$ cat src/rtl/mux_2to1.sv
// Single-bit 2:1 select; the arbiter replicates it across the payload width.
module mux_2to1 (
    input  logic a,
    input  logic b,
    input  logic sel,
    output logic y
);

    assign y = sel ? b : a;

endmodule

$ cat src/rtl/rr_arb_2to1.sv
// Two-input round-robin arbiter feeding a single registered output slot.
// Contending inputs alternate; a stalled output freezes arbitration history.
module rr_arb_2to1 #(
    parameter int WIDTH = 8
) (
    input  logic             clk,
    input  logic             rst_n,
    input  logic             in0_valid,
    input  logic [WIDTH-1:0] in0_data,
    output logic             in0_ready,
    input  logic             in1_valid,
    input  logic [WIDTH-1:0] in1_data,
    output logic             in1_ready,
    output logic             out_valid,
    output logic [WIDTH-1:0] out_data,
    input  logic             out_ready,
    output logic             out_src
);

    typedef enum logic {
        ST_EMPTY = 1'b0,
        ST_FULL  = 1'b1
    } out_state_e;

    out_state_e       state_q, state_d;
    logic [WIDTH-1:0] out_data_q, out_data_d;
    logic             out_src_q, out_src_d;
    logic             last_grant_q, last_grant_d;

    logic             grant_valid_s;
    logic             grant_idx_s;
    logic             can_load_s;
    logic             load_s;
    logic [WIDTH-1:0] sel_data_s;

    // Grant selection: lone requester wins, contention goes to the input not served last.
    always_comb begin
        grant_valid_s = 1'b0;
        grant_idx_s   = 1'b0;
        case ({in1_valid, in0_valid})
            2'b01:   begin grant_valid_s = 1'b1; grant_idx_s = 1'b0;          end
            2'b10:   begin grant_valid_s = 1'b1; grant_idx_s = 1'b1;          end
            2'b11:   begin grant_valid_s = 1'b1; grant_idx_s = ~last_grant_q; end
            default: begin grant_valid_s = 1'b0; grant_idx_s = 1'b0;          end
        endcase
    end

    // Ready generation; rst_n gates both readys so nothing is accepted during reset.
    always_comb begin
        can_load_s = (state_q == ST_EMPTY) || out_ready;
        load_s     = rst_n && can_load_s && grant_valid_s;
        in0_ready  = load_s && (grant_idx_s == 1'b0);
        in1_ready  = load_s && (grant_idx_s == 1'b1);
    end

    for (genvar i = 0; i < WIDTH; i++) begin : g_sel_mux
        mux_2to1 u_mux (
            .a   (in0_data[i]),
            .b   (in1_data[i]),
            .sel (grant_idx_s),
            .y   (sel_data_s[i])
        );
    end

    // Output slot next-state: load on transfer, drain when consumed, otherwise hold.
    always_comb begin
        state_d      = state_q;
        out_data_d   = out_data_q;
        out_src_d    = out_src_q;
        last_grant_d = last_grant_q;
        if (load_s) begin
            state_d      = ST_FULL;
            out_data_d   = sel_data_s;
            out_src_d    = grant_idx_s;
            last_grant_d = grant_idx_s;
        end else if ((state_q == ST_FULL) && out_ready) begin
            state_d = ST_EMPTY;
        end else begin
            state_d = state_q;
        end
    end

    // State and output registers; last_grant resets to 1 so in0 wins the first contention.
    always_ff @(posedge clk) begin
        if (!rst_n) begin
            state_q      <= ST_EMPTY;
            out_data_q   <= {WIDTH{1'b0}};
            out_src_q    <= 1'b0;
            last_grant_q <= 1'b1;
        end else begin
            state_q      <= state_d;
            out_data_q   <= out_data_d;
            out_src_q    <= out_src_d;
            last_grant_q <= last_grant_d;
        end
    end

    assign out_valid = (state_q == ST_FULL);
    assign out_data  = out_data_q;
    assign out_src   = out_src_q;

endmodule
$ cat config.mk
export PLATFORM = ihp-sg13g2
export DESIGN_NAME = rr_arb_2to1
export DESIGN_NICKNAME = d
export VERILOG_FILES = /design/src/rtl/mux_2to1.sv /design/src/rtl/rr_arb_2to1.sv
export SDC_FILE = /design/constraint.sdc
export NUM_CORES = 1
export LEC_CHECK = 0
export BUFFER_PORTS_ARGS = -buffer_cell sg13g2_buf_2
export CAP_MARGIN = 10
export CORE_AREA = 18 18 81 84
export CTS_CLUSTER_DIAMETER = 80
export DETAILED_ROUTE_END_ITERATION = 10
export DIE_AREA = 0 0 99 102
export GPL_ROUTABILITY_DRIVEN = 0
export MAX_ROUTING_LAYER = Metal4
export PLACE_DENSITY = 0.5
export RECOVER_POWER = 100
export SLEW_MARGIN = 20
export SYNTH_ARGS = -nofsm -noshare
export SYNTH_HDL_FRONTEND = slang
export SYNTH_SLANG_ARGS = --single-unit
$ cat constraint.sdc
create_clock -name clk -period 1.07 [get_ports clk]
set_input_delay 0.107 -clock clk [delete_from_list [all_inputs] [get_ports clk]]
set_output_delay 0.107 -clock clk [all_outputs]
set_load 0.02 [all_outputs]
==> results.py, run 1 <==
metrics = {
    "floorplan": {
        "initial_core_util": 0.274,
        "boundaryPins": 33,
        "core.rowCount": 17,
        "die_x_microns": 99,
        "die_h_microns": 102,
        "tap_cells": 0,
        "core_sq_um": 4010,
        "dieArea_sq_um": 10100,
    },
    "detailed_routing": {
        "drtIter0Drc": 28,
        "antenna_left": 0,
        "metal4_length_microns": 31,
        "wl_metal3_mm": 1.11,
        "drtPass1Iterations": 4,
        "drc_errors": 0,
        "via_count": 500,
        "wl_metal2_mm": 1.20,
        "via_per_inst": 4.81,
        "wl_per_cell_microns": 22.5,
        "drt-total-wl_mm": 2.34,
    },
    "timing": {
        "tns_ns": 0,
        "worst_pin_slew_ns": 0.173,
        "finalSetupViolCount": 0,
        "slew_violations": 0,
        "final.min_clock_period_ns": 0.952,
        "rsz0062_at_grt": "no",
        "max_freq_mhz": 1050,
        "setup_ws_ns": 0.118,
        "drv_fanout": 0,
        "fin_hold_ws_ns": 0.143,
        "slew_headroom": 0.931,
        "finalCritPeriodShare": 0.890,
        "skew_ns": 0.00769,
        "hold_violations": 0,
    },
    "cts": {
        "cts_resized": 0,
        "holdBufCountCts": 0,
        "clk_path_buf_depth": 2,
        "path_clk_slew_ns": 0.06,
        "cts_tree": "done",
        "cts-htree-levels": 1,
        "cts_setup_buffers": 0,
        "cts_buffers": 3,
        "clock-sinks": 11,
        "cts_root_buffer": "buf_2",
        "clk_latency_ns": 0.17,
    },
    "power": {
        "powerDensity_nw_per_um2": 619,
        "p_leak_nw": 163,
        "ir_drop_mv": 2.72,
    },
    "worst_hold_path": {
        "min_from": "in0_valid",
        "hp-class": "input pin to register",
        "hold_end": "out_valid",
        "min_path_cells": 3,
    },
    "global_routing": {
        "grt_pass1_wl_mm": 3.54,
        "grt.overflow.total": 0,
        "grt_max_degree": 9,
        "grt_use_total": 0.0468,
        "grt_antenna_before_repair": 0,
        "grt_pass1_vias": 572,
    },
    "setup_path": {
        "startpoint_type": "register",
        "arrival_ns": 0.85,
        "reg2reg_depth": 4,
        "rr_startpoint": "last_grant_q",
        "cp_cell_sequence": "nand2b_2 -> nand3_1 -> buf_1 -> nor2_1 -> buf_1",
        "worstSetupPathType": "register to output port",
        "cp_max_fo": 6,
        "crit_start": "out_valid",
        "critPathCaptureType": "output port",
        "crit_path_frequent_cell": "buf_1",
        "required_ns": 0.96,
        "slowest_delay_ns": 0.19,
        "cp_num_buf_inv": 2,
        "regToRegSetupSlack_ns": 0.19,
        "critical_path.top_delay_family": "buffers and inverters",
        "cpMaxStageDelayCell": "dfrbpq_1",
        "reg2reg_to": "out_data[7]",
    },
    "synthesis": {
        "syn_area_per_cell_sq_um": 19.6,
        "synthDominantAreaCellType": "dfrbpq_1",
        "synth_top_area_frac": 0.490,
        "synth.area.top_cells": "dfrbpq_1 49%, mux2_1 13%, and3_1 10%, a21o_1 9.2%, buf_4 4.0%",
        "yosysWarnings": 1,
        "synth_ff_type": "dfrbpq_1",
        "synth_cell_types": 15,
        "ys_seq_elements": 11,
        "synth_seq_area_share": 0.490,
        "synthCells": 56,
        "synthesis.area_sq_um": 1100,
    },
    "job": {
        "drv_cap": 0,
    },
    "placement": {
        "dpl_cell_area_sq_um": 1440,
        "dp_hpwl_mm": 1.95,
        "dp_slack_ns": 0.168,
        "dp_cells": 100,
        "port_buffers": 32,
    },
    "layout": {
        "synthToLayoutAreaGrowth_pct": 32.0,
        "fin_cells": 104,
        "fin_nets": 126,
        "n_antenna_cell": 0,
        "layout_common_cells": "24 x buf_2, 17 x buf_1, 11 x dfrbpq_1, 11 x tiehi, 9 x and3_1",
        "final_common_cell": "buf_2",
        "drive_gt1_frac": 0.250,
        "design_area_sq_um": 1450,
    },
    "run_status": {
        "status": "finished clean",
    },
}
flip-flops by register name, summed over array words and instances, names as in the netlist:
signal and flops:
out_data 8, out_src 1, last_grant_q 1, out_valid 1
metal layers:
metal	global-route usage	part of all wire	vias up
Metal3	0.0569	0.47	4
Metal2	0.0809	0.51	209
Metal5	-	0	-
Metal4	0	0.013	0
Metal1	-	-	287
cell type report:
type / count / area, sq um
Fill cell: 278 / 2560
Sequential cell: 11 / 539
Multi-Input combinational cell: 37 / 470
Timing Repair Buffer: 38 / 314
Tie cell: 11 / 79.8
Clock buffer: 3 / 27.2
Inverter: 3 / 16.3
Clock inverter: 1 / 5.44
tightest hold or removal path, cell delays in order:
cell	delay, ns
buf_2	0.07
nor2_1	0.05
a21oi_1	0.05
synthesized netlist by cell type (all sizes together), types with 2 or more instances:
master,instances
mux2,8
nand2,3
nor2,2
and3,9
dfrbpq,11
inv,3
a21oi,4
a21o,8
buf,4
power by group:
part           switching [W]  internal, W  total [W]
combinational      0.0000752    0.0000734   0.000149
clock              0.0000902    0.0000590   0.000149
sequential        0.00000939     0.000591   0.000601
worst max-delay path by stage:
stage	endpoint	slack (ns)	cells past startpoint
3_3_place_gp	out_data[5]	0.18	6
2_1_floorplan	out_data[0]	0.31	5
6_report	in0_ready	0.12	5
5_1_grt	in0_ready	0.03	5
3_5_place_dp	out_data[4]	0.17	6
4_1_cts	in1_ready	0.09	5
cell families after synthesis:
kind of cell,Yosys count,synth area share
AO/OA/AOI/OAI,12,0.125
buffers and inverters,7,0.0759
flip-flops,11,0.490
multiplexers,8,0.132
other,1,0.00660
AND/OR/NAND/NOR,17,0.170
per-stage QoR:
| step | power (W) | util |
|---|---|---|
| after CTS | 0.000919 | 0.367 |
| after detailed placement | 0.000769 | 0.359 |
| after floorplan | 0.000710 | - |
| final | 0.000899 | 0.362 |
| after global placement | 0.000769 | 0.359 |
| after global routing | 0.000941 | 0.362 |
No activity file was read; power rests on OpenSTA's default activity.
==> run 2: changes to the inputs <==
Settings changed: MAX_ROUTING_LAYER Metal4 to default.
==> results.py, run 2 (synthesized netlist as in run 1, its figures left out) <==
metrics = {
    "layout": {
        "design_area_sq_um": 1450,
        "n_antenna_cell": 0,
        "synthToLayoutAreaGrowth_pct": 32.0,
        "fin_cells": 104,
        "layout_common_cells": "24 x buf_2, 17 x buf_1, 11 x dfrbpq_1, 11 x tiehi, 9 x and3_1",
        "nFillCells": 278,
        "drive_gt1_frac": 0.250,
        "fin_nets": 126,
        "final_common_cell": "buf_2",
        "largest_reg_flops": 8,
    },
    "detailed_routing": {
        "drtPass1Iterations": 4,
        "wl_metal2_mm": 1.20,
        "drt-total-wl_mm": 2.34,
        "antenna_left": 0,
        "via_count": 497,
        "metal4_length_microns": 22,
        "drc_errors": 0,
        "drtIter0Drc": 36,
        "wl_per_cell_microns": 22.5,
        "via_per_inst": 4.78,
        "wl_metal3_mm": 1.11,
    },
    "cts": {
        "cts_buffers": 3,
        "cts-htree-levels": 1,
        "cts_root_buffer": "buf_2",
        "cts_resized": 0,
        "cts_tree": "done",
        "path_clk_slew_ns": 0.06,
        "holdBufCountCts": 0,
        "clk_latency_ns": 0.17,
        "clock-sinks": 11,
        "clk_path_buf_depth": 2,
        "cts_setup_buffers": 0,
    },
    "power": {
        "total_power_w": 0.000898,
        "combPwrFrac": 0.165,
        "p_leak_nw": 163,
        "seq_power_share": 0.669,
        "powerDensity_nw_per_um2": 619,
        "p_clk_frac": 0.166,
        "p_int_w": 0.000724,
        "sw_frac_of_total": 0.194,
        "power.switching_w": 0.000174,
        "ir_drop_mv": 2.72,
    },
    "timing": {
        "final.min_clock_period_ns": 0.954,
        "slew_headroom": 0.930,
        "tns_ns": 0,
        "skew_ns": 0.00706,
        "rsz0062_at_grt": "no",
        "finalCritPeriodShare": 0.891,
        "slew_violations": 0,
        "max_freq_mhz": 1050,
        "hold_violations": 0,
        "fin_hold_ws_ns": 0.143,
        "drv_fanout": 0,
        "finalSetupViolCount": 0,
        "worst_pin_slew_ns": 0.174,
    },
    "floorplan": {
        "core.rowCount": 17,
        "dieArea_sq_um": 10100,
        "tap_cells": 0,
        "die_x_microns": 99,
        "die_h_microns": 102,
        "boundaryPins": 33,
        "core_sq_um": 4010,
        "initial_core_util": 0.274,
    },
    "setup_path": {
        "reg2reg_depth": 4,
        "critPathCaptureType": "output port",
        "startpoint_type": "register",
        "reg2reg_to": "out_data[7]",
        "regToRegSetupSlack_ns": 0.19,
        "required_ns": 0.96,
        "rr_startpoint": "last_grant_q",
        "worstSetupPathType": "register to output port",
        "cp_max_fo": 6,
        "arrival_ns": 0.85,
    },
    "worst_hold_path": {
        "min_from": "in0_valid",
        "hold_end": "out_valid",
        "min_path_cells": 3,
        "hp-class": "input pin to register",
    },
    "placement": {
        "dpl_cell_area_sq_um": 1440,
        "dp_hpwl_mm": 1.95,
        "dp_cells": 100,
        "port_buffers": 32,
    },
    "global_routing": {
        "grt_use_total": 0.0339,
        "grt_antenna_before_repair": 0,
        "grt_pass1_vias": 568,
        "grt_pass1_wl_mm": 3.54,
        "grt_max_degree": 9,
        "grt.overflow.total": 0,
    },
    "run_status": {
        "status": "finished clean",
    },
    "job": {
        "drv_cap": 0,
    },
}
-- run 2: final cells by class --
cell class	instances	area, sq um	share of cell area
sequential	11	539	0.371
multi-input combinational	37	470	0.324
timing repair buffer	38	314	0.216
tie	11	79.8	0.0550
clock buffer	3	27.2	0.0188
inverter	3	16.3	0.0113
clock inverter	1	5.44	0.00375
-- run 2: worst max path at each step --
stage                       startpoint           to  slack (ns)  depth (start not counted)
final                        out_valid    in0_ready        0.12                          5
after global routing         out_valid    in0_ready        0.03                          5
after CTS                 last_grant_q    in1_ready        0.09                          5
after detailed placement     in1_valid  out_data[4]        0.17                          6
after global placement       in1_valid  out_data[5]        0.18                          6
after floorplan              out_valid  out_data[0]        0.31                          5
-- run 2: through the flow --
step            util  setup WS, ns
2_1_floorplan      -         0.312
3_3_place_gp   0.359         0.179
3_5_place_dp   0.359         0.168
4_1_cts        0.367        0.0943
5_1_grt        0.362        0.0284
6_report       0.362         0.116
-- run 2: power groups by stage --
stage | registers [W] | clock network (W) | logic, W
global route | 0.000601 | 0.000175 | 0.000165
floorplan | 0.000630 | 0 | 0.0000800
detailed placement | 0.000612 | 0 | 0.000157
finish | 0.000601 | 0.000149 | 0.000149
CTS | 0.000601 | 0.000160 | 0.000158
global placement | 0.000612 | 0 | 0.000157
-- run 2: metal layers --
metal	up-vias	share of wire	global-route usage
Metal4	0	0.0094	0
Metal5	-	0	0
Metal2	208	0.51	0.0809
Metal3	2	0.48	0.0569
Metal1	287	-	-
-- run 2: critical path, stage by stage (launching register included) --
cell and delay, ns:
dfrbpq_1 0.19, nand2b_2 0.04, nand3_1 0.09, buf_1 0.14, nor2_1 0.08, buf_1 0.14
==> run 3: changes to the inputs <==
Settings changed: CORE_AREA 18 18 81 84 to 24 24 87 90, DIE_AREA 0 0 99 102 to 0 0 111 114.
==> results.py, run 3 (synthesized netlist as in run 1, its figures left out) <==
metrics = {
    "timing": {
        "finalCritPeriodShare": 0.885,
        "slew_violations": 0,
        "hold_violations": 0,
        "fin_hold_ws_ns": 0.137,
        "skew_ns": 0.00431,
        "final.min_clock_period_ns": 0.947,
        "tns_ns": 0,
        "worst_pin_slew_ns": 0.151,
        "rsz0062_at_grt": "no",
        "slew_headroom": 0.940,
        "max_freq_mhz": 1060,
        "finalSetupViolCount": 0,
        "drv_fanout": 0,
    },
    "detailed_routing": {
        "drc_errors": 0,
        "antenna_left": 0,
        "wl_metal2_mm": 1.39,
        "drtIter0Drc": 19,
        "wl_per_cell_microns": 25.7,
        "metal4_length_microns": 2,
        "via_per_inst": 4.83,
        "drt-total-wl_mm": 2.67,
        "wl_metal3_mm": 1.28,
        "drtPass1Iterations": 3,
        "via_count": 502,
    },
    "floorplan": {
        "boundaryPins": 33,
        "tap_cells": 0,
        "core_sq_um": 3800,
        "core.rowCount": 16,
        "die_h_microns": 114,
        "initial_core_util": 0.289,
        "dieArea_sq_um": 12700,
        "die_x_microns": 111,
    },
    "setup_path": {
        "required_ns": 0.96,
        "rr_startpoint": "last_grant_q",
        "crit_start": "last_grant_q",
        "slowest_delay_ns": 0.20,
        "cp_max_fo": 5,
        "cpMaxStageDelayCell": "dfrbpq_1",
        "critPathCaptureType": "output port",
        "worstSetupPathType": "register to output port",
        "regToRegSetupSlack_ns": 0.20,
        "arrival_ns": 0.84,
        "startpoint_type": "register",
        "cp_cell_sequence": "a21oi_1 -> buf_1 -> nand2_2 -> inv_1 -> buf_2",
    },
    "global_routing": {
        "grt_use_total": 0.0302,
        "grt_pass1_wl_mm": 3.88,
        "grt_max_degree": 8,
        "grt_pass1_vias": 558,
        "grt_antenna_before_repair": 0,
        "grt.overflow.total": 0,
    },
    "run_status": {
        "status": "finished clean",
    },
    "layout": {
        "synthToLayoutAreaGrowth_pct": 32.3,
        "design_area_sq_um": 1460,
        "drive_gt1_frac": 0.269,
        "n_antenna_cell": 0,
        "layout_common_cells": "26 x buf_2, 15 x buf_1, 11 x dfrbpq_1, 11 x tiehi, 9 x and3_1",
        "fin_nets": 126,
        "fin_cells": 104,
        "largest_reg_flops": 8,
        "final_util": 0.383,
        "final_common_cell": "buf_2",
    },
    "cts": {
        "cts_root_buffer": "buf_2",
        "clk_latency_ns": 0.17,
        "holdBufCountCts": 0,
        "clock-sinks": 11,
        "cts_tree": "done",
        "cts_buffers": 3,
        "clk_path_buf_depth": 2,
        "path_clk_slew_ns": 0.07,
        "cts-htree-levels": 1,
    },
    "placement": {
        "dp_hpwl_mm": 2.28,
        "dpl_cell_area_sq_um": 1440,
        "port_buffers": 32,
        "dp_cells": 100,
    },
    "worst_hold_path": {
        "hp-class": "input pin to register",
        "min_from": "in0_valid",
    },
    "job": {
        "drv_cap": 0,
    },
    "power": {
        "ir_drop_mv": 5.17,
        "p_leak_nw": 149,
        "powerDensity_nw_per_um2": 620,
    },
}
run 3: changes by cell type in the layout (fill, tap and decap cells not counted):
cell	delta
buf_2	+2
buf_1	-2
run 3: power by group:
| part | internal (W) | switching (W) |
|---|---|---|
| clock | 0.0000590 | 0.0000918 |
| sequential | 0.000591 | 0.0000101 |
| combinational | 0.0000744 | 0.0000761 |
| total | 0.000725 | 0.000178 |
run 3: critical path, delay by kind of cell (launching register included):
| kind | cells | cell delay, ns |
|---|---|---|
| buffers and inverters | 3 | 0.30 |
| DFF | 1 | 0.20 |
| and+or+nand+nor | 1 | 0.09 |
| AOI/OAI and AO/OA | 1 | 0.08 |
run 3: what timing repair did:
item	in CTS	in global routing
gates resized for setup	0	1
setup buffers	0	0
endpoints found under the setup margin	0	1
run 3: worst paths after layout:
check	end	depth (start not counted)
worst max-delay path	in1_ready	5
worst min-delay path	out_valid	3
worst max register to register	out_data[5]	4
worst min register to register	out_src	2
run 3: layout make-up:
type,instances,area [sq um]
Clock buffer,3,27.2
Clock inverter,1,5.44
Fill cell,265,2350
Sequential cell,11,539
Inverter,3,16.3
Tie cell,11,79.8
Multi-Input combinational cell,37,470
Timing Repair Buffer,38,318
run 3: metrics by stage:
stage                     setup slack (ns)  power (W)
after floorplan                      0.312   0.000710
after global placement               0.186   0.000771
after detailed placement             0.177   0.000773
after CTS                           0.0822   0.000923
after global routing                0.0231   0.000949
final                                0.123   0.000903
run 3: metal layers:
metal   track usage  up-vias  share of wire
Metal1            -      285              -
Metal2       0.0713      215           0.52
Metal3       0.0520        2           0.48
Metal4            0        0        0.00075
Metal5            0        -              0
